This design was run with a modified .lib file in place of the original IHP SG13G2 PDK's. Gate delays, capacitances and power were changed (see the excerpt below), so these are not the results of the original IHP SG13G2. The PDK's .lef, .gds and wire RC files are unchanged.

### config.mk
export PLATFORM = ihp-sg13g2
export DESIGN_NAME = flash_fill_ctrl
export DESIGN_NICKNAME = d
export VERILOG_FILES = /design/src/rtl/flash_fill_ctrl.sv
export SDC_FILE = /design/constraint.sdc
export NUM_CORES = 1
export LEC_CHECK = 0
export BUFFER_PORTS_ARGS = -buffer_cell sg13g2_buf_1
export CAP_MARGIN = 20
export CORE_ASPECT_RATIO = 0.8
export CORE_MARGIN = 35
export CORE_UTILIZATION = 57
export CTS_CLUSTER_SIZE = 5
export DETAILED_ROUTE_END_ITERATION = 8
export GPL_ROUTABILITY_DRIVEN = 0
export LIB_FILES = /design/modified/sg13g2_stdcell_typ_1p20V_25C.lib
export PLACE_DENSITY = 0.9
export SLEW_MARGIN = 30
export SYNTH_ARGS = -nofsm -noshare
export SYNTH_HDL_FRONTEND = slang
export SYNTH_SLANG_ARGS = --single-unit
### constraint.sdc
create_clock -name clk -period 3.4 [get_ports clk]
set_clock_uncertainty 0.05 [all_clocks]
set_input_delay 0.51 -clock clk [delete_from_list [all_inputs] [get_ports clk]]
set_output_delay 0.51 -clock clk [all_outputs]
set_load 0.02 [all_outputs]
### src/rtl/flash_fill_ctrl.sv
// Flash-side fill engine: preloads the main SRAM window after reset, then fetches
// one SUB_DEPTH-word block per accepted read miss into the sub-SRAM.
module flash_fill_ctrl #(
    parameter int                ADDR_W     = 32,
    parameter int                DATA_W     = 32,
    parameter int                SUB_DEPTH  = 64,
    parameter logic [ADDR_W-1:0] MAIN_LOWER = '0,
    parameter logic [ADDR_W-1:0] MAIN_UPPER = ADDR_W'(32'h400)
) (
    input  logic              clk,
    input  logic              grst,
    input  logic              miss_valid,
    input  logic [ADDR_W-1:0] miss_addr,
    output logic              miss_ready,
    output logic              miss_err,
    output logic              boot_done,
    output logic              busy,
    output logic              flash_req,
    output logic [ADDR_W-1:0] flash_addr,
    input  logic              flash_gnt,
    input  logic              flash_rvalid,
    input  logic [DATA_W-1:0] flash_rdata,
    output logic              wr_valid,
    output logic [ADDR_W-1:0] wr_addr,
    output logic [DATA_W-1:0] wr_data,
    output logic              wr_main,
    output logic              wr_first,
    output logic              wr_last,
    input  logic              wr_ready,
    output logic              fill_done
);

    localparam int                CNT_W     = $clog2(SUB_DEPTH) + 1;
    localparam logic [ADDR_W-1:0] BLK_MASK  = ADDR_W'(SUB_DEPTH - 1);
    localparam logic [ADDR_W-1:0] WIN_SIZE  = MAIN_UPPER - MAIN_LOWER;
    localparam logic [ADDR_W-1:0] MAIN_LAST = MAIN_UPPER - 1'b1;
    localparam logic [CNT_W-1:0]  CNT_LAST  = CNT_W'(SUB_DEPTH - 1);

    typedef enum logic [2:0] {
        BOOT_REQ, BOOT_WAIT, BOOT_WR, IDLE, FILL_REQ, FILL_WAIT, FILL_WR
    } state_e;

    localparam state_e RST_STATE = (WIN_SIZE == '0) ? IDLE : BOOT_REQ;

    state_e            state_q, state_d;
    logic [ADDR_W-1:0] ptr_q, ptr_d;
    logic [CNT_W-1:0]  cnt_q, cnt_d;
    logic [DATA_W-1:0] hold_q, hold_d;
    logic              boot_done_q, boot_done_d;
    logic              miss_err_q, miss_err_d;
    logic              fill_done_q, fill_done_d;

    logic miss_acc;
    logic in_main;

    assign miss_acc = miss_valid & miss_ready;
    // Single unsigned compare covers both window bounds without a constant >= 0 test.
    assign in_main  = (miss_addr - MAIN_LOWER) < WIN_SIZE;

    always_ff @(posedge clk or negedge grst) begin
        if (!grst) begin
            state_q     <= RST_STATE;
            ptr_q       <= MAIN_LOWER;
            cnt_q       <= '0;
            hold_q      <= '0;
            boot_done_q <= 1'b0;
            miss_err_q  <= 1'b0;
            fill_done_q <= 1'b0;
        end else begin
            state_q     <= state_d;
            ptr_q       <= ptr_d;
            cnt_q       <= cnt_d;
            hold_q      <= hold_d;
            boot_done_q <= boot_done_d;
            miss_err_q  <= miss_err_d;
            fill_done_q <= fill_done_d;
        end
    end

    always_comb begin
        state_d     = state_q;
        ptr_d       = ptr_q;
        cnt_d       = cnt_q;
        hold_d      = hold_q;
        boot_done_d = boot_done_q;
        miss_err_d  = 1'b0;
        fill_done_d = 1'b0;
        unique case (state_q)
            BOOT_REQ:  if (flash_gnt) state_d = BOOT_WAIT;
            FILL_REQ:  if (flash_gnt) state_d = FILL_WAIT;
            BOOT_WAIT: if (flash_rvalid) begin
                hold_d  = flash_rdata;
                state_d = BOOT_WR;
            end
            FILL_WAIT: if (flash_rvalid) begin
                hold_d  = flash_rdata;
                state_d = FILL_WR;
            end
            BOOT_WR: if (wr_ready) begin
                ptr_d = ptr_q + 1'b1;
                if (ptr_q == MAIN_LAST) begin
                    boot_done_d = 1'b1;
                    state_d     = IDLE;
                end else begin
                    state_d = BOOT_REQ;
                end
            end
            IDLE: begin
                // Also covers an empty main window: done on the first cycle out of reset.
                boot_done_d = 1'b1;
                if (miss_acc) begin
                    if (in_main) begin
                        miss_err_d = 1'b1;
                    end else begin
                        ptr_d   = miss_addr & ~BLK_MASK;
                        cnt_d   = '0;
                        state_d = FILL_REQ;
                    end
                end
            end
            FILL_WR: if (wr_ready) begin
                ptr_d = ptr_q + 1'b1;
                cnt_d = cnt_q + 1'b1;
                if (cnt_q == CNT_LAST) begin
                    fill_done_d = 1'b1;
                    state_d     = IDLE;
                end else begin
                    state_d = FILL_REQ;
                end
            end
            default: state_d = RST_STATE;
        endcase
    end

    // State decodes are gated by grst so every output drops the moment reset asserts.
    always_comb begin
        flash_req  = 1'b0;
        flash_addr = '0;
        wr_valid   = 1'b0;
        wr_addr    = '0;
        wr_data    = '0;
        wr_main    = 1'b0;
        wr_first   = 1'b0;
        wr_last    = 1'b0;
        busy       = 1'b0;
        miss_ready = 1'b0;
        if (grst) begin
            flash_req  = (state_q == BOOT_REQ) || (state_q == FILL_REQ);
            wr_valid   = (state_q == BOOT_WR) || (state_q == FILL_WR);
            wr_main    = (state_q == BOOT_WR);
            wr_first   = (state_q == FILL_WR) && (cnt_q == '0);
            wr_last    = ((state_q == BOOT_WR) && (ptr_q == MAIN_LAST)) ||
                         ((state_q == FILL_WR) && (cnt_q == CNT_LAST));
            busy       = (state_q != IDLE);
            miss_ready = (state_q == IDLE) && boot_done_q;
            if (flash_req) flash_addr = ptr_q;
            if (wr_valid) begin
                wr_addr = ptr_q;
                wr_data = hold_q;
            end
        end
    end

    assign boot_done = boot_done_q;
    assign miss_err  = miss_err_q;
    assign fill_done = fill_done_q;

endmodule
### ihp-sg13g2_excerpts/config.mk
# Some lines of ihp-sg13g2/config.mk
# The design's config.mk overrides what is set with ?=.
export DONT_USE_CELLS += \
sg13g2_lgcp_1 \
sg13g2_sighold \
sg13g2_slgcp_1 \
sg13g2_dfrbp_2
export CORE_MARGIN ?= 17.5
export PLACE_DENSITY ?= 0.65
export MIN_ROUTING_LAYER    ?= Metal2
export MAX_ROUTING_LAYER    ?= Metal5
### ihp-sg13g2_excerpts/tech.lef
# Some lines of ihp-sg13g2/lef/sg13g2_tech.lef
LAYER Metal2
  TYPE ROUTING ;
  DIRECTION VERTICAL ;
  PITCH 0.48 ;
  WIDTH 0.20 ;
END Metal2
LAYER Metal3
  TYPE ROUTING ;
  DIRECTION HORIZONTAL ;
  PITCH 0.42 ;
  WIDTH 0.20 ;
END Metal3
LAYER Metal4
  TYPE ROUTING ;
  DIRECTION VERTICAL ;
  PITCH 0.48 ;
  WIDTH 0.20 ;
END Metal4
LAYER Metal5
  TYPE ROUTING ;
  DIRECTION HORIZONTAL ;
  PITCH 0.42 ;
  WIDTH 0.20 ;
END Metal5
# Some lines of ihp-sg13g2/lef/sg13g2_stdcell.lef
SITE CoreSite
  CLASS CORE ;
  SIZE 0.48 BY 3.78 ;
END CoreSite
### ihp-sg13g2_excerpts/setRC.tcl
# Some lines of ihp-sg13g2/setRC.tcl
# Resistance in kohm and capacitance in pF, per um of wire. Final timing uses extracted values instead.
set_layer_rc -layer Metal2 -resistance 2.53519E-03 -capacitance 1.69121E-04
set_layer_rc -layer Metal3 -resistance 1.54329E-03 -capacitance 1.82832E-04
set_layer_rc -layer Metal4 -resistance 6.31424E-04 -capacitance 1.66454E-04
set_layer_rc -layer Metal5 -resistance 6.84051E-04 -capacitance 8.57431E-05
set_wire_rc -signal -resistance 2.07259E-03 -capacitance 1.73072E-04
set_wire_rc -clock -resistance 2.48603E-03 -capacitance 1.44812E-04
### ihp-sg13g2_excerpts/modified/cells.lib
/* modified .lib: these are not the original PDK's values */
/* An excerpt, not the whole library; the values are the modified ones that the flow read. Cells:
   for some kinds of gate, the type with the most total area after synthesis of run 1. It also
   covers part of the worst setup path after layout of run 1. Delay tables are given for some arcs
   of that path, cut to the rows and columns near its slews and loads. Of an arc's conditions, only
   those that set its delay on the path are kept. Further tables are examples, with their first few
   index points only. Other cells, attributes and tables are omitted. */
/* /design/modified/sg13g2_stdcell_typ_1p20V_25C.lib (modified) */
library (sg13g2_stdcell_typ_1p20V_25C) {
  delay_model : table_lookup;
  capacitive_load_unit (1,pf);
  leakage_power_unit : "1pW";
  time_unit : "1ns";
  voltage_unit : "1V";
  input_threshold_pct_fall : 50;
  input_threshold_pct_rise : 50;
  nom_voltage : 1.2;
  output_threshold_pct_fall : 50;
  output_threshold_pct_rise : 50;
  slew_lower_threshold_pct_fall : 20;
  slew_lower_threshold_pct_rise : 20;
  slew_upper_threshold_pct_fall : 80;
  slew_upper_threshold_pct_rise : 80;
  power_lut_template (POWER_7x7ds1) {
    variable_1 : input_transition_time;
    variable_2 : total_output_net_capacitance;
  }
  lu_table_template (TIMING_DELAY_7x7ds1) {
    variable_1 : input_net_transition;
    variable_2 : total_output_net_capacitance;
  }
  power_lut_template (passive_POWER_7x1ds1) {
    variable_1 : input_transition_time;
  }
  cell (sg13g2_a21oi_1) {
    area : 9.072;
    pin (Y) {
      direction : "output";
      function : "!((A1*A2)+B1)";
      max_capacitance : 0.3;
      timing () {
        related_pin : "B1";
        timing_sense : negative_unate;
        timing_type : combinational;
        when : "(A1 * !A2)";
        cell_fall (TIMING_DELAY_7x7ds1) {
          index_1 ("0.174, 0.3294, 0.6408");
          index_2 ("0.001, 0.0234");
          values ( \
            "0.0773429, 0.215476", \
            "0.0980834, 0.287391", \
            "0.125514, 0.392827" \
          );
        }
      }
    }
    pin (A1) {
      direction : "input";
      capacitance : 0.00283308;
      rise_capacitance : 0.00280676;
      fall_capacitance : 0.0028594;
    }
    pin (A2) {
      direction : "input";
      capacitance : 0.00286652;
      rise_capacitance : 0.00291007;
      fall_capacitance : 0.00282297;
    }
    pin (B1) {
      direction : "input";
      capacitance : 0.00270559;
      rise_capacitance : 0.00277187;
      fall_capacitance : 0.00263932;
    }
  }
  cell (sg13g2_a22oi_1) {
    area : 10.8486;
    cell_leakage_power : 165.249;
    pin (Y) {
      direction : "output";
      function : "!((A1*A2)+(B1*B2))";
      max_capacitance : 0.3;
    }
    pin (A1) {
      direction : "input";
      capacitance : 0.00291739;
      rise_capacitance : 0.00289574;
      fall_capacitance : 0.00293905;
    }
    pin (A2) {
      direction : "input";
      capacitance : 0.00290995;
      rise_capacitance : 0.00295824;
      fall_capacitance : 0.00286167;
    }
    pin (B1) {
      direction : "input";
      capacitance : 0.0028556;
      rise_capacitance : 0.00298455;
      fall_capacitance : 0.00272666;
    }
    pin (B2) {
      direction : "input";
      capacitance : 0.00283447;
      rise_capacitance : 0.00289406;
      fall_capacitance : 0.00277488;
    }
  }
  cell (sg13g2_and2_1) {
    area : 9.072;
    cell_leakage_power : 123.849;
    pin (X) {
      direction : "output";
      function : "(A*B)";
      max_capacitance : 0.3;
      internal_power () {
        related_pin : "B";
        rise_power (POWER_7x7ds1) {
          index_1 ("0.0186, 0.0966, 0.174");
          index_2 ("0.001, 0.0234");
          values ( \
            "0.0104096, 0.0109458", \
            "0.0100812, 0.0105612", \
            "0.0100214, 0.0104215" \
          );
        }
      }
    }
    pin (A) {
      direction : "input";
      capacitance : 0.00205947;
      rise_capacitance : 0.00206094;
      fall_capacitance : 0.002058;
    }
    pin (B) {
      direction : "input";
      capacitance : 0.00205426;
      rise_capacitance : 0.0020975;
      fall_capacitance : 0.00201102;
    }
  }
  cell (sg13g2_and4_1) {
    area : 14.5152;
    pin (X) {
      direction : "output";
      function : "(A*B*C*D)";
      max_capacitance : 0.3;
      timing () {
        related_pin : "B";
        timing_sense : positive_unate;
        timing_type : combinational;
        cell_rise (TIMING_DELAY_7x7ds1) {
          index_1 ("0.0186, 0.0966, 0.174, 0.3294");
          index_2 ("0.001, 0.0234, 0.039");
          values ( \
            "0.117376, 0.193933, 0.235302", \
            "0.144482, 0.221301, 0.263104", \
            "0.166115, 0.244278, 0.286252", \
            "0.19972, 0.280598, 0.322894" \
          );
        }
      }
    }
    pin (A) {
      direction : "input";
      capacitance : 0.00191951;
      rise_capacitance : 0.00190868;
      fall_capacitance : 0.00193034;
    }
    pin (B) {
      direction : "input";
      capacitance : 0.00202159;
      rise_capacitance : 0.00204951;
      fall_capacitance : 0.00199366;
    }
    pin (C) {
      direction : "input";
      capacitance : 0.00201786;
      rise_capacitance : 0.00205333;
      fall_capacitance : 0.0019824;
    }
    pin (D) {
      direction : "input";
      capacitance : 0.00202431;
      rise_capacitance : 0.00206742;
      fall_capacitance : 0.0019812;
    }
  }
  cell (sg13g2_buf_1) {
    area : 7.2576;
    cell_leakage_power : 164.372;
    pin (X) {
      direction : "output";
      function : "A";
      max_capacitance : 0.3;
      timing () {
        related_pin : "A";
        timing_sense : positive_unate;
        timing_type : combinational;
        cell_rise (TIMING_DELAY_7x7ds1) {
          index_1 ("0.0186, 0.0966");
          index_2 ("0.001, 0.0234, 0.039");
          values ( \
            "0.0452278, 0.104937, 0.144591", \
            "0.0755066, 0.135797, 0.175516" \
          );
        }
      }
    }
    pin (A) {
      direction : "input";
      capacitance : 0.00160701;
      rise_capacitance : 0.00162784;
      fall_capacitance : 0.00158618;
    }
  }
  cell (sg13g2_dfrbpq_1) {
    area : 48.9888;
    cell_leakage_power : 474.78;
    pin (Q) {
      direction : "output";
      function : "IQ";
      max_capacitance : 0.3;
      timing () {
        related_pin : "CLK";
        timing_sense : non_unate;
        timing_type : rising_edge;
        cell_rise (TIMING_DELAY_7x7ds1) {
          index_1 ("0.0186, 0.0966");
          index_2 ("0.001, 0.0234, 0.039");
          values ( \
            "0.154749, 0.21934, 0.262223", \
            "0.191944, 0.257105, 0.300103" \
          );
        }
      }
    }
    pin (CLK) {
      direction : "input";
      capacitance : 0.00271429;
      rise_capacitance : 0.00290996;
      fall_capacitance : 0.002486;
      internal_power () {
        rise_power (passive_POWER_7x1ds1) {
          index_1 ("0.0186, 0.0966, 0.174");
          values ( \
            "0.00894791, 0.00863501, 0.00865639" \
          );
        }
      }
    }
    pin (D) {
      direction : "input";
      capacitance : 0.00139123;
      rise_capacitance : 0.00138134;
      fall_capacitance : 0.00140113;
    }
    pin (RESET_B) {
      direction : "input";
      capacitance : 0.00498493;
      rise_capacitance : 0.00499466;
      fall_capacitance : 0.00497681;
    }
    ff (IQ,IQN) {
      clear : "RESET_B'";
      clocked_on : "CLK";
      next_state : "D";
    }
  }
  cell (sg13g2_inv_1) {
    area : 5.4432;
    cell_leakage_power : 123.486;
    pin (Y) {
      direction : "output";
      function : "!(A)";
      max_capacitance : 0.3;
      timing () {
        related_pin : "A";
        timing_sense : negative_unate;
        timing_type : combinational;
        cell_rise (TIMING_DELAY_7x7ds1) {
          index_1 ("0.0186, 0.0966, 0.174");
          index_2 ("0.001, 0.0234, 0.039");
          values ( \
            "0.0148066, 0.0611258, 0.0922586", \
            "0.02868, 0.0917129, 0.124086", \
            "0.0356107, 0.115942, 0.152091" \
          );
        }
      }
    }
    pin (A) {
      direction : "input";
      capacitance : 0.00200722;
      rise_capacitance : 0.00204344;
      fall_capacitance : 0.001971;
    }
  }
  cell (sg13g2_mux2_1) {
    area : 18.144;
    cell_leakage_power : 394.142;
    pin (X) {
      direction : "output";
      function : "(!S*A0)+(S*A1)";
      max_capacitance : 0.3;
      timing () {
        related_pin : "A0";
        timing_sense : positive_unate;
        timing_type : combinational;
        cell_rise (TIMING_DELAY_7x7ds1) {
          index_1 ("0.0186, 0.0966, 0.174");
          index_2 ("0.001, 0.0234");
          values ( \
            "0.0692086, 0.131073", \
            "0.100319, 0.162475", \
            "0.121489, 0.184428" \
          );
        }
      }
      internal_power () {
        related_pin : "S";
        rise_power (POWER_7x7ds1) {
          index_1 ("0.0186, 0.0966");
          index_2 ("0.001, 0.0234, 0.039");
          values ( \
            "0.00753372, 0.00784962, 0.00787244", \
            "0.00745791, 0.00775779, 0.00780626" \
          );
        }
      }
    }
    pin (A0) {
      direction : "input";
      capacitance : 0.00247469;
      rise_capacitance : 0.00251248;
      fall_capacitance : 0.00243689;
    }
    pin (A1) {
      direction : "input";
      capacitance : 0.0025673;
      rise_capacitance : 0.00260494;
      fall_capacitance : 0.00252966;
    }
    pin (S) {
      direction : "input";
      capacitance : 0.00449478;
      rise_capacitance : 0.00453597;
      fall_capacitance : 0.00445359;
    }
  }
  cell (sg13g2_nand3_1) {
    area : 9.072;
    cell_leakage_power : 79.3382;
    pin (Y) {
      direction : "output";
      function : "!(A*B*C)";
      max_capacitance : 0.3;
    }
    pin (A) {
      direction : "input";
      capacitance : 0.0025342;
      rise_capacitance : 0.00256585;
      fall_capacitance : 0.00250254;
    }
    pin (B) {
      direction : "input";
      capacitance : 0.00264835;
      rise_capacitance : 0.00274112;
      fall_capacitance : 0.00255558;
    }
    pin (C) {
      direction : "input";
      capacitance : 0.00262167;
      rise_capacitance : 0.00272822;
      fall_capacitance : 0.00251512;
    }
  }
  cell (sg13g2_nand4_1) {
    area : 10.8864;
    pin (Y) {
      direction : "output";
      function : "!(A*B*C*D)";
      max_capacitance : 0.3;
      timing () {
        related_pin : "D";
        timing_sense : negative_unate;
        timing_type : combinational;
        cell_fall (TIMING_DELAY_7x7ds1) {
          index_1 ("0.0186, 0.0966, 0.174");
          index_2 ("0.001, 0.0234, 0.039");
          values ( \
            "0.0937406, 0.294806, 0.433286", \
            "0.122937, 0.327683, 0.466571", \
            "0.142945, 0.354183, 0.493679" \
          );
        }
      }
    }
    pin (A) {
      direction : "input";
      capacitance : 0.00252651;
      rise_capacitance : 0.00255417;
      fall_capacitance : 0.00249883;
    }
    pin (B) {
      direction : "input";
      capacitance : 0.0026491;
      rise_capacitance : 0.00273414;
      fall_capacitance : 0.00256405;
    }
    pin (C) {
      direction : "input";
      capacitance : 0.00266558;
      rise_capacitance : 0.00276181;
      fall_capacitance : 0.00256935;
    }
    pin (D) {
      direction : "input";
      capacitance : 0.00263942;
      rise_capacitance : 0.00274672;
      fall_capacitance : 0.00253213;
    }
  }
  cell (sg13g2_nor2_1) {
    area : 7.2576;
    cell_leakage_power : 130.19;
    pin (Y) {
      direction : "output";
      function : "!(A+B)";
      max_capacitance : 0.3;
    }
    pin (A) {
      direction : "input";
      capacitance : 0.00197644;
      rise_capacitance : 0.00195792;
      fall_capacitance : 0.00199497;
    }
    pin (B) {
      direction : "input";
      capacitance : 0.00189739;
      rise_capacitance : 0.0019453;
      fall_capacitance : 0.00184947;
    }
  }
  cell (sg13g2_nor4_2) {
    area : 21.7728;
    pin (Y) {
      direction : "output";
      function : "!(A+B+C+D)";
      max_capacitance : 0.6;
      timing () {
        related_pin : "A";
        timing_sense : negative_unate;
        timing_type : combinational;
        cell_rise (TIMING_DELAY_7x7ds1) {
          index_1 ("0.3294, 0.6408");
          index_2 ("0.001, 0.0468, 0.078");
          values ( \
            "0.170659, 0.451995, 0.632277", \
            "0.196169, 0.507941, 0.69398" \
          );
        }
      }
    }
    pin (A) {
      direction : "input";
      capacitance : 0.00374327;
      rise_capacitance : 0.00370003;
      fall_capacitance : 0.00378651;
    }
    pin (B) {
      direction : "input";
      capacitance : 0.00371615;
      rise_capacitance : 0.00370488;
      fall_capacitance : 0.00372742;
    }
    pin (C) {
      direction : "input";
      capacitance : 0.00368684;
      rise_capacitance : 0.0037051;
      fall_capacitance : 0.00366858;
    }
    pin (D) {
      direction : "input";
      capacitance : 0.00359708;
      rise_capacitance : 0.00371714;
      fall_capacitance : 0.00347702;
    }
  }
  cell (sg13g2_o21ai_1) {
    area : 9.072;
    cell_leakage_power : 145.636;
    pin (Y) {
      direction : "output";
      function : "!((A1+A2)*B1)";
      max_capacitance : 0.3;
      timing () {
        related_pin : "A1";
        timing_sense : negative_unate;
        timing_type : combinational;
        cell_rise (TIMING_DELAY_7x7ds1) {
          index_1 ("0.0186, 0.0966");
          index_2 ("0.001, 0.0234");
          values ( \
            "0.070852, 0.237045", \
            "0.101069, 0.271394" \
          );
        }
      }
    }
    pin (A1) {
      direction : "input";
      capacitance : 0.00273096;
      rise_capacitance : 0.00280599;
      fall_capacitance : 0.00265593;
    }
    pin (A2) {
      direction : "input";
      capacitance : 0.00270589;
      rise_capacitance : 0.00285731;
      fall_capacitance : 0.00255446;
    }
    pin (B1) {
      direction : "input";
      capacitance : 0.0025998;
      rise_capacitance : 0.00267269;
      fall_capacitance : 0.00252691;
    }
  }
  cell (sg13g2_or2_1) {
    area : 9.072;
    cell_leakage_power : 211.407;
    pin (X) {
      direction : "output";
      function : "(A+B)";
      max_capacitance : 0.3;
      timing () {
        related_pin : "A";
        timing_sense : positive_unate;
        timing_type : combinational;
        cell_rise (TIMING_DELAY_7x7ds1) {
          index_1 ("0.0186, 0.0966");
          index_2 ("0.001, 0.0234");
          values ( \
            "0.0620034, 0.134575", \
            "0.102883, 0.176031" \
          );
        }
      }
    }
    pin (A) {
      direction : "input";
      capacitance : 0.00172812;
      rise_capacitance : 0.00172151;
      fall_capacitance : 0.00173473;
    }
    pin (B) {
      direction : "input";
      capacitance : 0.00160798;
      rise_capacitance : 0.00164427;
      fall_capacitance : 0.00157169;
    }
  }
  cell (sg13g2_xnor2_1) {
    area : 14.5152;
    cell_leakage_power : 243.459;
    pin (Y) {
      direction : "output";
      function : "!(A^B)";
      max_capacitance : 0.3;
      timing () {
        related_pin : "A";
        timing_sense : non_unate;
        timing_type : combinational;
        cell_rise (TIMING_DELAY_7x7ds1) {
          index_1 ("0.0186, 0.0966");
          index_2 ("0.001, 0.0234, 0.039");
          values ( \
            "0.0407971, 0.139811, 0.20726", \
            "0.0614534, 0.163937, 0.231659" \
          );
        }
      }
    }
    pin (A) {
      direction : "input";
      capacitance : 0.00477852;
      rise_capacitance : 0.00480673;
      fall_capacitance : 0.00475031;
    }
    pin (B) {
      direction : "input";
      capacitance : 0.00432506;
      rise_capacitance : 0.00434317;
      fall_capacitance : 0.00430696;
    }
  }
}
# results with the modified .lib
Yosys cells after proc, flatten, opt, wreduce, memory -nomap -nowiden
Cells that the tools add are included.

Output and inout bits: 106. Memory bits (writable): 0. Logic and storage cells: 90. Flip-flop bits (word level): 77. Latch bits: 0. Memories: 0. Memory bits (read-only): 0.

Muxes and demuxes: 41. Add/sub/neg operators: 2. Shifts and indexed selects: 0. Reductions and logical operators: 19. Equality and inequality tests: 19. Div/mod/pow operators: 0. Order comparisons: 1. Multipliers: 0. Bitwise gates (word level): 1.

Operators with widths (number): 32-bit two-way mux (9); 32-bit one-hot mux with 2 select lines (1); 32-bit by 1-bit adder with 32-bit output (second input constant) (1); 32-bit by 10-bit == test with 1-bit output (second input constant) (1); 32-bit by 11-bit < comparator with 1-bit output (second input constant) (1); 3-bit two-way mux (9); 7-bit two-way mux (3); 3-bit one-hot mux with 7 select lines (1); 2-bit inequality test (second input constant) (9); 1-bit two-way mux (15); 7-bit one-hot mux with 2 select lines (1); 3-bit == test (second input constant) (3); 4-bit AND reduction (2); 8-bit AND reduction (1); 7-bit by 1-bit adder with 7-bit output (second input constant) (1); 7-bit by 6-bit == test with 1-bit output (second input constant) (1); 7-bit logical NOT (1); 3-bit by 2-bit == test with 1-bit output (second input constant) (2); 2-bit nonzero test (3); 1-bit logical AND (4); 2-bit OR reduction (2); 3-bit by 1-bit == test with 1-bit output (second input constant) (1); 3-bit logical NOT (1); 1-bit logical OR (3); other kinds (7) (7).

Logic depth before layout (Yosys ltp)
Gate-level depths: netlist of run 1.

Depth in word-level cells: 6. Gate-level depth with buffers: 9. Gate-level depth less buffers: 5.

Least setup slack after synthesis of run 1
No wires, ideal clock.

Path kind: register to output. From: register ptr_q[3]. To: output port wr_last. Arrival time: 1.010 ns. Setup slack: 1.830 ns. Cell stages (with the launch flop): 7. Data required time: 2.840 ns. Cell sequence: dfrbpq_1 -> buf_8 -> and4_1 -> nand4_1 -> nor4_2 -> a21oi_1 -> nor2_1.

Cells in the longest elaborated chain, start to end: 4.

RTL lines: from (decl) (RTL line 46) `logic [ADDR_W-1:0] ptr_q, ptr_d;`; from (signal assigned) (RTL line 71) `ptr_q <= ptr_d;`; 32-bit by 10-bit == test with 1-bit output (RTL line 152) `wr_last = ((state_q == BOOT_WR) && (ptr_q == MAIN_LAST)) ||`; 1-bit logical AND (RTL line 152); 1-bit logical OR (RTL line 152); 1-bit two-way mux (RTL line 147) `if (grst) begin`; to (decl) (RTL line 28) `output logic wr_last,`.

No other way between the ends.

Worst setup path in the final report of run 1
From: register ptr_q[1]. To: output port wr_last.

The elaborated chain is that of the path after synthesis.

Use of the excerpt's cells after synthesis of run 1
Cells by type: dfrbpq_1 (number 77, area of all instances 3772.1 µm²); and2_1 (number 111, area of all instances 1007.0 µm²); mux2_1 (number 32, area of all instances 580.6 µm²); o21ai_1 (number 54, area of all instances 489.9 µm²); buf_1 (number 48, area of all instances 348.4 µm²); a22oi_1 (number 25, area of all instances 271.2 µm²); nand3_1 (number 25, area of all instances 226.8 µm²); nand4_1 (number 20, area of all instances 217.7 µm²); nor2_1 (number 25, area of all instances 181.4 µm²); a21oi_1 (number 17, area of all instances 154.2 µm²); nor4_2 (number 6, area of all instances 130.6 µm²); inv_1 (number 22, area of all instances 119.8 µm²); and4_1 (number 6, area of all instances 87.1 µm²); or2_1 (number 8, area of all instances 72.6 µm²); xnor2_1 (number 3, area of all instances 43.5 µm²); types not in the excerpt (14) (number 109, area of all instances 1248.3 µm²); total (number 588, area of all instances 8951.3 µm²).

Slew, load and delay along the final worst setup path of run 1
Extracted parasitics: loads include the wires, and delays are computed at the effective capacitance, not at the whole load.

Path kind: register to output. Clock arrival at the launching flip-flop: 0.2226 ns.

Arcs: dfrbpq_1 (timing arc CLK->Q, transitions rise->rise, input wire delay 0.0000 ns, slew at the input 0.0215 ns, fanout 2, load capacitance 0.0079 pF, cell delay 0.1761 ns, output arrival 0.3987 ns); buf_1 (timing arc A->X, transitions rise->rise, input wire delay 0.0001 ns, slew at the input 0.0418 ns, fanout 8, load capacitance 0.0323 pF, cell delay 0.1364 ns, output arrival 0.5352 ns); and4_1 (timing arc B->X, transitions rise->rise, input wire delay 0.0001 ns, slew at the input 0.1248 ns, fanout 3, load capacitance 0.0114 pF, cell delay 0.1880 ns, output arrival 0.7233 ns); nand4_1 (timing arc D->Y, transitions rise->fall, input wire delay 0.0001 ns, slew at the input 0.0641 ns, fanout 4, load capacitance 0.0311 pF, cell delay 0.3821 ns, output arrival 1.1055 ns); nor4_2 (timing arc A->Y, transitions fall->rise, input wire delay 0.0009 ns, slew at the input 0.4076 ns, fanout 3, load capacitance 0.0147 pF, cell delay 0.2632 ns, output arrival 1.3696 ns); a21oi_1 (timing arc B1->Y, transitions rise->fall, input wire delay 0.0002 ns, slew at the input 0.1904 ns, fanout 1, load capacitance 0.0055 pF, cell delay 0.1082 ns, output arrival 1.4780 ns); nor2_1 (timing arc B->Y, transitions fall->rise, input wire delay 0.0001 ns, slew at the input 0.0907 ns, fanout 1, load capacitance 0.0029 pF, cell delay 0.0666 ns, output arrival 1.5447 ns); buf_1 (timing arc A->X, transitions rise->rise, input wire delay 0.0000 ns, slew at the input 0.0540 ns, fanout 1, load capacitance 0.0246 pF, cell delay 0.1215 ns, output arrival 1.6662 ns).

Arrival time: 1.6668 ns. Data required time: 2.8400 ns. Setup slack: 1.1732 ns.

# results with the modified .lib
==> results, run 1 <==
- After detailed placement, the total cell area comes to 0.00983 mm^2.
- The max-fanout violation count is 1.
- Across all layers, the routed design uses 4997 vias.
- The wire length of the first global-routing pass is 36700 um.
- The sequential group share of total power is 0.453.
- Setup violations remaining at the end of the flow were counted as 0.
- The post-detailed-route DRC marker count is 0.
- The remaining max-slew budget at the tightest pin is 0.773.
- The mean area per synthesized cell is 15.2 um^2.
- The tree is rooted in a buf_8.
- The first TritonRoute pass finished after 4 iterations.
- The proportion of synthesized chip area in sequential cells is 0.421.
- The fraction of power spent switching nets is 0.309.
- The number of tap instances is 0.
- The initial utilization of the core area, before any placement, comes to 0.606.
- The maximum buffer depth of the clock tree is 2.
- Hold repair after CTS inserted 0 buffers.
- The repair_antennas step left the layout with diodes totalling 0.
- The CTS buffer count is 17.
- Cell internal power was estimated by the tool at 2.42 mW.
- The initial antenna violation count is 0.
- The count of yosys warnings during synthesis is 1.
- In this run, the number of DRC markers left after iteration 0 of detailed routing was 432.
- The type of the worst setup path is reg -> out.
- The net count of the finished layout is 829.
- The area enclosed by the die boundary is 0.0383 mm^2.
- The cell count after synthesis came out at 588.
- The path class of the lowest-slack min-delay path is reg -> reg.
- The layout has 684 filler cells.
- Summed over all cells, the static leakage comes to 367 nW.
- After synthesis, the netlist uses 29 different library cells.
- The average via count per standard cell is 6.58.
- After clock tree synthesis, the clock-pin slew on the worst setup and hold paths is 20 ps.
- The setup TNS is 0 ps.
- The layout overhead on the synthesized area is 18.7%.
- The design draws 3.50 mW.
- The final hold violation count came to 0.
- The count of pins over their slew limit was 0.
- The overall global routing resource usage is 0.0846.
- Summed over all nets, the switching power comes to 1.08 mW.
- After floorplanning, the core was sized to cover 0.0148 mm^2.
- Data on the critical path is required at its endpoint by 2840 ps.
- The number of nets handed over by synthesis was 658.
- The number of global-route vias before repair is 4837.
- The share of total power dissipated in the clock network is 0.244.
- Measured along the x axis, the die boundary spans 210 um.
- VDD sags by at most 2910 uV.
- Once detailed placement completed, the half-perimeter wirelength came to 20700 um.
- The floorplan row count is 28.
- The maximum level of the CTS H-tree is 4.
- In this run the vertical extent of the chip is 182 um.
- Setup repair after global routing left no endpoint under its margin.
- The wire length reported by the detailed router is 25100 um.
- The worst setup path is captured at an output port.
- Buffers placed on the I/O ports in this run total 169.
- The later pin in the worst-skew pair is clocked with a latency of 230 ps.
- The share of the cycle needed by the critical path after routing is 0.655.
- The checks that failed: fanout limit.
- Of the cells placed in the final design, the portion with a size suffix greater than 1 is 0.0342.
- The residual antenna-violating net count after detailed routing is 0.
- STA puts the critical path data arrival time at 1670 ps.
- The number of buffers inserted by post-CTS setup repair is 0.
- The number of gates given a new drive strength after cts is 0.
- Of all nets on the critical path, the largest fanout is 8.
- For the pin with the worst max-slew slack, the measured transition is 570 ps.
- For this run, the number of standard cells in the final layout without fillers is 760.
- The shortest clock period the worst path allows after layout is 2230 ps.
- The instance count after placement with tap cells included is 740.
- After detailed routing, the average wire length per cell comes to 33.0 um.
- The most used flip-flop cell after synthesis is dfrbpq_1.
- Global routing finished with a remaining overflow of 0.
- The run finished, with violations left.
- The power density over the cells is 330 mW/mm^2.
- The number of flip-flops and latches in the synthesized netlist is 77.
- Counting every sink on the clock net gives 77.
- After routing the design area is 0.0106 mm^2.
- The I/O pin count is 176.
- Of the total power, combinational logic draws 0.302.
- The maximum number of pins on one net before global-route repair is 17.
- Static timing analysis puts the maximum clock frequency at 0.449 GHz.
- STA classifies the critical path startpoint as a flip-flop.
- The max capacitance violation total is 0.
- The clock tree from TritonCTS is built.
- The mapped cell area is 0.00895 mm^2.
routing by layer:
layer	up-vias	global-route usage	wire (um)
Metal1	2416	-	-
Metal2	2325	0.220	13200
Metal3	248	0.128	10500
Metal4	8	0	1410
Metal5	-	0	26
flip-flops by register name (all words and copies together), names as in the netlist:
signal     flops
fill_done      1
boot_done      1
hold_q        32
miss_err       1
cnt_q          7
state_q        3
ptr_q         32
area by class of cell:
cell class / instances / area, um^2 / area share
multi-input cells: 407 / 4240 / 0.399
flip-flops and latches: 77 / 3770 / 0.355
repair buffers: 234 / 1700 / 0.160
clock buffers: 20 / 793 / 0.0746
inverters: 22 / 120 / 0.0113
kinds of logic (layout without fill, tap and decap cells):
family          after synthesis  count (layout)  synth area share
xor+xnor                      3               3           0.00486
simple gates                263             263             0.282
flops                        77              77             0.421
mux                          32              32            0.0649
compound gates              109             109             0.122
buf+inv                     104             276             0.105
Yosys cell counts (7+ instances only):
cell	count	area, um^2
and2_1	111	1010
dfrbpq_1	77	3770
o21ai_1	54	490
buf_1	48	348
mux2_1	32	581
a22oi_1	25	271
nand3_1	25	227
nor2_1	25	181
inv_1	22	120
nand4_1	20	218
buf_2	19	172
a21oi_1	17	154
nand2_1	17	123
nor4_1	15	163
nor3_1	10	90.7
a21o_1	9	114
buf_8	9	212
or2_1	8	72.6
and3_1	7	88.9
worst paths after layout:
check	depth (start not counted)	startpoint	to	slack, ps
setup / recovery	7	ptr_q[1]	wr_last	1170
hold / removal	1	hold_q[19]	hold_q[19]	250
setup reg to reg	6	ptr_q[2]	ptr_q[25]	1310
hold reg to reg	1	hold_q[19]	hold_q[19]	250
max in group asynchronous	8	grst	hold_q[7]	1590
min in group asynchronous	2	grst	fill_done	590
power by group through the flow:
stage               Sequential, mW  Clock [mW]  Combinational [mW]
finish                        1.59       0.856                1.06
global route                  1.62       0.899                1.16
CTS                           1.58       0.865                1.06
detailed placement            1.59           0                1.04
global placement              1.56           0               0.994
floorplan                     1.44           0               0.905
critical path: stages, from the launching register on:
cell and delay [ps]:
dfrbpq_1 180, buf_1 140, and4_1 190, nand4_1 380
nor4_2 260, a21oi_1 110, nor2_1 70, buf_1 120
metrics by stage:
step	util	hold slack, ps	worst slack, ps
5_1_grt	0.719	260	1020
6_report	0.719	245	1170
4_1_cts	0.719	248	1160
3_5_place_dp	0.665	241	1030
2_1_floorplan	-	221	1830
3_3_place_gp	0.665	240	1130
cell usage in the layout (no fill, tap or decap), types with 4 or more instances in the layout:
master      n
dfrbpq_1   77
and4_1      6
and3_1      7
nor4_1     15
inv_1      22
buf_1     234
nor2_1     25
and2_1    111
nand4_1    20
or2_1       8
nor4_2      6
o21ai_1    54
buf_16     16
nand3_1    25
nand2b_1    5
a21oi_1    17
nor3_1     10
nand2_1    17
mux2_1     32
a22oi_1    25
a21o_1      9
a221oi_1    4
Power figures use the tool's default switching activity.
==> inputs of run 2 (changes only) <==
--- a/config.mk
+++ b/config.mk
@@ -9,12 +9,12 @@
 export CAP_MARGIN = 20
 export CORE_ASPECT_RATIO = 0.8
 export CORE_MARGIN = 35
-export CORE_UTILIZATION = 57
+export CORE_UTILIZATION = 53
 export CTS_CLUSTER_SIZE = 5
 export DETAILED_ROUTE_END_ITERATION = 8
 export GPL_ROUTABILITY_DRIVEN = 0
 export LIB_FILES = /design/modified/sg13g2_stdcell_typ_1p20V_25C.lib
-export PLACE_DENSITY = 0.9
+export PLACE_DENSITY = 0.85
 export SLEW_MARGIN = 30
 export SYNTH_ARGS = -nofsm -noshare
 export SYNTH_HDL_FRONTEND = slang
==> constraint.sdc (replaced) <==
create_clock -name clk -period 2.2 [get_ports clk]
set_clock_uncertainty 0.05 [all_clocks]
set_input_delay 0.33 -clock clk [delete_from_list [all_inputs] [get_ports clk]]
set_output_delay 0.33 -clock clk [all_outputs]
set_load 0.02 [all_outputs]
# results with the modified .lib
==> run 2 against run 1 <==
Compared with the run above: clock-buffer cell count unchanged; sequential share of layout area down 0.29 points; sequential power rose by 55%; clock power grew 54%; the run still ends with fanout limit unresolved; first-iteration DRC count shrank 27%; total power is 55% higher; critical endpoint is now wr_addr[9]; register-to-register slack lost 930 ps; routed wire length about the same; global-route usage decreased by 0.45 points; via count fell by 0.40%; final cell count up 1.4%; non-clock buffer count up 11.
==> results, run 2 (synthesized netlist as in run 1, its figures left out) <==
- Timing would allow up to 0.502 GHz.
- The kind of end point of the critical path is an output port.
- The initial antenna violation count was 0 (unchanged).
- The endpoint required time on the critical path was 1820 ps (-1020 ps).
- The data arrival at the endpoint of the critical path is 1610 ps (-60 ps).
- The number of gates given a new drive strength after cts came to 0 (unchanged).
- Clock tree synthesis selected as its root buffer the cell buf_8.
- The number of instances on the worst hold path was 2 (+1).
- The type of element launching the critical path is a flip-flop.
- The die outline width is 215 um (+2.5%).
- The slew at the pin closest to its max-slew limit was 395 ps (-176 ps).
- The final hold violation count is 0 (unchanged).
- The I/O pin count was 176 (unchanged).
- The count of pins over their slew limit is 0 (unchanged).
- The antenna diode instance count is 0 (unchanged).
- The checks that failed: fanout limit.
- The setup TNS is 0 ps (unchanged).
- Setup repair after global routing left no endpoint under its margin.
- The remaining max-slew budget at the tightest pin was 0.843 (+0.0700).
- The average via count per standard cell is 6.46 (-1.8%).
- The number of buffers inserted by hold repair at cts was 0 (unchanged).
- The overall global routing resource usage is 0.0801 (-0.00448).
- The total chip power is 5.42 mW (+55%).
- The clock slew at the register clock pins of the worst setup and hold paths is 20 ps (about the same).
- The global-route congestion overflow total is 0 (unchanged).
- The power density over the cells is 506 mW/mm^2 (+53%).
- The max capacitance violation total is 0 (unchanged).
- The leakage power of the design came to 465 nW (+27%).
- The part of the power in the clock network was 0.244 (about the same).
- The HPWL after detailed placement is 21000 um (+1.3%).
- The final design instance area without fill was 0.0107 mm^2 (+0.84%).
- The pre-CTS worst setup slack was 224 ps (-810 ps).
- The largest incremental delay on the critical path is 220 ps (-160 ps).
- The fraction of power spent switching nets is 0.307 (-0.00227).
- The end-of-flow core utilization is 0.652 (-0.0669).
- The area enclosed by the die boundary came to 0.0401 mm^2 (+4.8%).
- The slowest stage of the critical path is the nor2b_1 cell.
- The total of endpoints with negative setup slack in the final report is 0 (unchanged).
- The number of buffers inserted by post-CTS setup repair is 0 (unchanged).
- The overall die height was 186 um (+2.3%).
- The maximum vdd drop was 9830 uV (+240%).
- The final critical-path setup slack came to 209 ps (-964 ps).
- The buffers plus inverters on the worst setup path is 5 (+3).
- Dividing the final minimum period by the clock period gives 0.905.
- The shortest clock period the worst path allows after layout is 1990 ps.
- The count of routing violations after the opening detailed-route iteration is 315 (-27%).
- The highest net fanout along the worst path is 8 (unchanged).
- The sequential group share of total power came to 0.453 (about the same).
- The fraction of final layout cells sized beyond drive strength 1 is 0.0402 (+0.00600).
- The max-fanout violation count was 1 (unchanged).
- The internal power component was 3.75 mW (+55%).
- The CTS buffer count is 17 (unchanged).
- The area of the core is 0.0164 mm^2 (+11%).
- The total clock sinks is 77 (unchanged).
- The number of standard cells in the final layout excluding fillers is 771 (+1.4%).
- The maximum buffer depth of the clock tree is 2 (unchanged).
- The flow ran to the end, but the final reports show violations.
- The library cells used most frequently in the layout, excluding fill and tap cells, are buf_1, and2_1, dfrbpq_1, o21ai_1, mux2_1.
- The maximum level of the CTS H-tree is 4 (unchanged).
- The number of tap instances was 0 (unchanged).
- The reported net switching power is 1.66 mW (+54%).
- The depth of the critical timing path with buffers and inverters included is 8 (+1).
- The largest registers in the layout are hold_q x32, ptr_q x32, cnt_q x7.
- The post-detailed-route DRC marker count came to 0 (unchanged).
- The part of the total power dissipated in combinational logic is 0.302 (about the same).
- The worst reg-to-reg path cell count is 5 (-1).
- The wire length reported by the detailed router is 25100 um (about the same).
- The worst hold path belongs to the class in -> reg.
- The wire length of the first global-routing pass came to 35800 um (-2.4%).
- The worst hold slack is 225 ps (-20.4 ps).
- The instance area at placement is 0.00992 mm^2 (+0.89%).
- The initial cell density of the core is 0.545 (-0.0610).
- The dominant cell type by count on the critical path is buf_1.
- The library cell used most frequently in the layout, excluding fill and tap cells, is buf_1.
- Walking the worst path, the cells encountered are buf_1, nor2b_1, and2_2, buf_1, buf_2, buf_1, and2_1, buf_1.
- The number of port buffers was 169 (unchanged).
- The layout overhead on the synthesized area is 19.7%.
- The instance count after placement with tap cells included is 751 (+1.5%).
- The maximum number of pins on one net before global-route repair is 17 (unchanged).
- The floorplan row count is 30 (+7.1%).
- The number of global-route vias before repair is 4800 (-0.76%).
- The clock tree from TritonCTS is built.
- The average wire per cell in the routed design is 32.6 um (-1.5%).
- The source-to-sink clock delay at the later pin of the worst-skew pair was 220 ps (about the same).
- The number of nets in the final layout came to 840 (+1.3%).
- The number of search-and-repair iterations in the first detailed-routing pass came to 5 (+1).
- The gate family responsible for the most delay along the worst path is buffers and inverters.
- The routed via count is 4977 (-0.40%).
- The residual antenna-violating net count after detailed routing is 0 (unchanged).
- The critical path is of the reg -> out type.
[run 2: changes by cell type in the layout (fill, tap and decap cells not counted)]
cell,delta
and2_2,+1
buf_1,+7
buf_2,+4
and2_1,-1
[run 2: power groups by stage]
stage / sequential, mW / combinational (mW) / clock [mW]
floorplan: 2.23 / 1.40 / 0
global placement: 2.41 / 1.56 / 0
detailed placement: 2.46 / 1.62 / 0
CTS: 2.45 / 1.64 / 1.34
global route: 2.50 / 1.80 / 1.39
finish: 2.46 / 1.64 / 1.32
[run 2: worst register-to-register path: cells and delay by family, from the launching register on]
| family | cells | stage delay, ps |
|---|---|---|
| flip-flops | 1 | 250 |
| AND/OR/NAND/NOR | 3 | 1010 |
| AO/OA/AOI/OAI | 2 | 360 |
[run 2: worst paths after layout]
| path | from | to | slack (ps) |
|---|---|---|---|
| worst min register to register | hold_q[14] | hold_q[14] | 250 |
| worst max-delay path | state_q[1] | wr_addr[9] | 210 |
| min in group asynchronous | grst | cnt_q[4] | 360 |
| max in group asynchronous | grst | hold_q[5] | 840 |
| worst min-delay path | flash_rdata[14] | hold_q[14] | 220 |
| worst max register to register | ptr_q[8] | ptr_q[22] | 380 |
[run 2: layer usage]
metal   track usage  wire [um]  up-vias
Metal1            -          -     2435
Metal2        0.213      14000     2350
Metal3        0.117      10200      186
Metal4      0.00110        914        6
Metal5            0         19        -
[run 2: layout make-up]
cell class,count,area [um^2]
multi-input combinational,407,4240
clock buffer,20,793
fill,828,5730
timing repair buffer,245,1790
sequential,77,3770
inverter,22,120
==> inputs of run 3 (changes only) <==
==> constraint.sdc (replaced) <==
create_clock -name clk -period 2.2 [get_ports clk]
set_clock_uncertainty 0.05 [all_clocks]
set_input_delay 0.33 -clock clk [delete_from_list [all_inputs] [get_ports clk]]
set_output_delay 0.33 -clock clk [all_outputs]
set_load 0.01 [all_outputs]
# results with the modified .lib
==> run 3 against run 2 <==
Compared with the run above: the run still ends with fanout limit unresolved; largest cell class unchanged; routed wire length is 1.4% lower; clock power hardly changed; worst setup slack worse by 2.8 ps; clock-buffer cell count stayed put; critical path type unchanged; cell area is 0.14% lower; die area stayed put; final cell count is 0.13% lower; fmax is 0.14% lower.
==> results, run 3 (synthesized netlist as in run 1, its figures left out) <==
- The run finished, with violations left.
- The final reports fail on fanout limit.
- Setup repair after global routing left no endpoint under its margin.
- The data arrival at the endpoint of the critical path is 1610 ps (about the same).
- The maximum level of the CTS H-tree is 4 (unchanged).
- The initial antenna violation count is 0 (unchanged).
- The reported net switching power is 1.55 mW (-7.0%).
- The residual antenna-violating net count after detailed routing was 0 (unchanged).
- The count of routing violations after the opening detailed-route iteration is 356 (+13%).
- The sequential group share of total power is 0.462 (+0.009).
- The shortest clock period the worst path allows after layout is 1990 ps (+2.78 ps).
- The path class of the lowest-slack min-delay path is in -> reg.
- The count of pins over their slew limit is 0 (unchanged).
- The initial cell density of the core came to 0.545 (unchanged).
- The final critical-path setup slack is 207 ps (-2.78 ps).
- The internal power component came to 3.74 mW (-0.25%).
- The root buffer cell chosen for the clock tree is buf_8.
- The fraction of final layout cells sized beyond drive strength 1 is 0.0351 (-0.00514).
- The most critical setup path has its startpoint at state_q[1].
- The area of the core is 0.0164 mm^2 (unchanged).
- The HPWL after detailed placement is 20700 um (-1.4%).
- The pre-CTS worst setup slack is 291 ps (+67.2 ps).
- The final hold violation count is 0 (unchanged).
- The worst setup path is launched from a flip-flop.
- The number of gates given a new drive strength after cts is 0 (unchanged).
- The worst hold slack is 225 ps (+0.127 ps).
- The routed via count is 4980 (+0.060%).
- The power density over the cells came to 495 mW/mm^2 (-2.2%).
- The die outline width is 215 um (unchanged).
- The maximum achievable frequency was 0.502 GHz (-0.14%).
- The maximum buffer depth of the clock tree is 2 (unchanged).
- The number of tap instances is 0 (unchanged).
- The share of the cycle needed by the critical path after routing is 0.906 (+0.00126).
- The post-detailed-route DRC marker count is 0 (unchanged).
- The startpoint identified for the worst register-to-register timing path is ptr_q[8].
- The leakage power of the design is 467 nW (+0.39%).
- The type of the worst setup path is reg -> out.
- The max capacitance violation total was 0 (unchanged).
- The kind of end point of the critical path is an output port.
- The global-route congestion overflow total is 0 (unchanged).
- The number of search-and-repair iterations in the first detailed-routing pass is 4 (-1).
- The fraction of power spent switching nets is 0.293 (-0.0146).
- The average wire per cell in the routed design came to 32.1 um (-1.3%).
- The startpoint of the lowest-slack hold path is flash_rdata[4].
- The signal on the critical path passes through buf_1, nor2b_1, and2_1, buf_1, buf_1, buf_1, and2_1, buf_1.
- Counting stages on the worst path, the most repeated cell is buf_1.
- The number of buffers inserted by hold repair at cts is 0 (unchanged).
- The number of nets in the final layout is 839 (-0.12%).
- The wire length of the first global-routing pass is 35600 um (-0.66%).
- The overall die height was 186 um (unchanged).
- The highest net fanout along the worst path is 8 (unchanged).
- The CTS buffer count was 17 (unchanged).
- The slew at the pin closest to its max-slew limit is 402 ps (+7.55 ps).
- The area enclosed by the die boundary is 0.0401 mm^2 (unchanged).
- The library cell used most frequently in the layout, excluding fill and tap cells, is buf_1.
- The part of the total power dissipated in combinational logic came to 0.287 (-0.015).
- The total of endpoints with negative setup slack in the final report is 0 (unchanged).
- The number of port buffers was 169 (unchanged).
- The maximum vdd drop is 17000 uV (+73%).
- The endpoint required time on the critical path is 1820 ps (about the same).
- The remaining max-slew budget at the tightest pin was 0.840 (-0.00301).
- The average via count per standard cell is 6.47 (+0.19%).
- The layout overhead on the synthesized area is 19.5%.
- The part of the power in the clock network is 0.250 (+0.006).
- The setup TNS is 0 ps (unchanged).
- The number of buffers inserted by post-CTS setup repair is 0 (unchanged).
- The overall global routing resource usage is 0.0794 (-0.000729).
- The wire length reported by the detailed router is 24700 um (-1.4%).
- The source-to-sink clock delay at the later pin of the worst-skew pair is 230 ps (about the same).
- In the layout the commonest cells are buf_1, and2_1, dfrbpq_1, o21ai_1, mux2_1.
- TritonCTS built the clock tree.
- The number of global-route vias before repair came to 4769 (-0.65%).
- The I/O pin count is 176 (unchanged).
- The clock slew at the register clock pins of the worst setup and hold paths was 20 ps (about the same).
- The max-fanout violation count is 1 (unchanged).
- In the final layout, the registers with the most flip-flops are hold_q x32, ptr_q x32, cnt_q x7.
- The floorplan row count is 30 (unchanged).
- The maximum number of pins on one net before global-route repair is 17 (unchanged).
- The antenna diode instance count came to 0 (unchanged).
- The total clock sinks is 77 (unchanged).
- The largest incremental delay on the critical path is 230 ps (about the same).
- The slowest stage of the critical path is the nor2b_1 cell.
[run 3: changes by cell type in the layout (fill, tap and decap cells not counted), sizes merged]
| cell | delta |
|---|---|
| buf | -1 |
[run 3: final cells by class]
type                       count  area [um^2]
clock buffer                  20          793
fill                         832         5740
inverter                      22          120
multi-input combinational    407         4240
sequential                    77         3770
timing repair buffer         244         1770
[run 3: final timing paths]
kind	to	slack, ps	cells after the start
worst min-delay path	hold_q[4]	220	2
worst min register to register	hold_q[4]	250	1
worst max register to register	ptr_q[22]	400	5
min in group asynchronous	ptr_q[23]	470	2
worst max-delay path	wr_data[20]	210	8
max in group asynchronous	hold_q[12]	930	5
[run 3: through the flow]
step	instances	total power, mW	cell area, um^2	util
after floorplan	588	3.51	8950	-
after global placement	750	3.86	9900	0.603
after detailed placement	750	3.96	9900	0.603
after CTS	770	5.30	10700	0.651
after global routing	770	5.56	10700	0.651
final	770	5.29	10700	0.651
[run 3: power by group through the flow]
| stage | Sequential, mW | Combinational (mW) | Clock (mW) |
|---|---|---|---|
| final | 2.45 | 1.52 | 1.32 |
| after global routing | 2.50 | 1.68 | 1.38 |
| after CTS | 2.45 | 1.52 | 1.34 |
| after detailed placement | 2.45 | 1.51 | 0 |
| after global placement | 2.42 | 1.44 | 0 |
| after floorplan | 2.23 | 1.28 | 0 |
[run 3: layer usage]
| layer | up-vias | wire length (um) | GRT usage |
|---|---|---|---|
| Metal5 | - | 17 | 0 |
| Metal4 | 2 | 1030 | 0 |
| Metal3 | 197 | 10000 | 0.114 |
| Metal2 | 2352 | 13700 | 0.215 |
| Metal1 | 2429 | - | - |
[run 3: worst max-delay path, delay by kind of cell (launching register included)]
kind,cells,cell delay [ps]
buffers and inverters,5,610
AND/OR/NAND/NOR,3,570
flip-flops,1,200
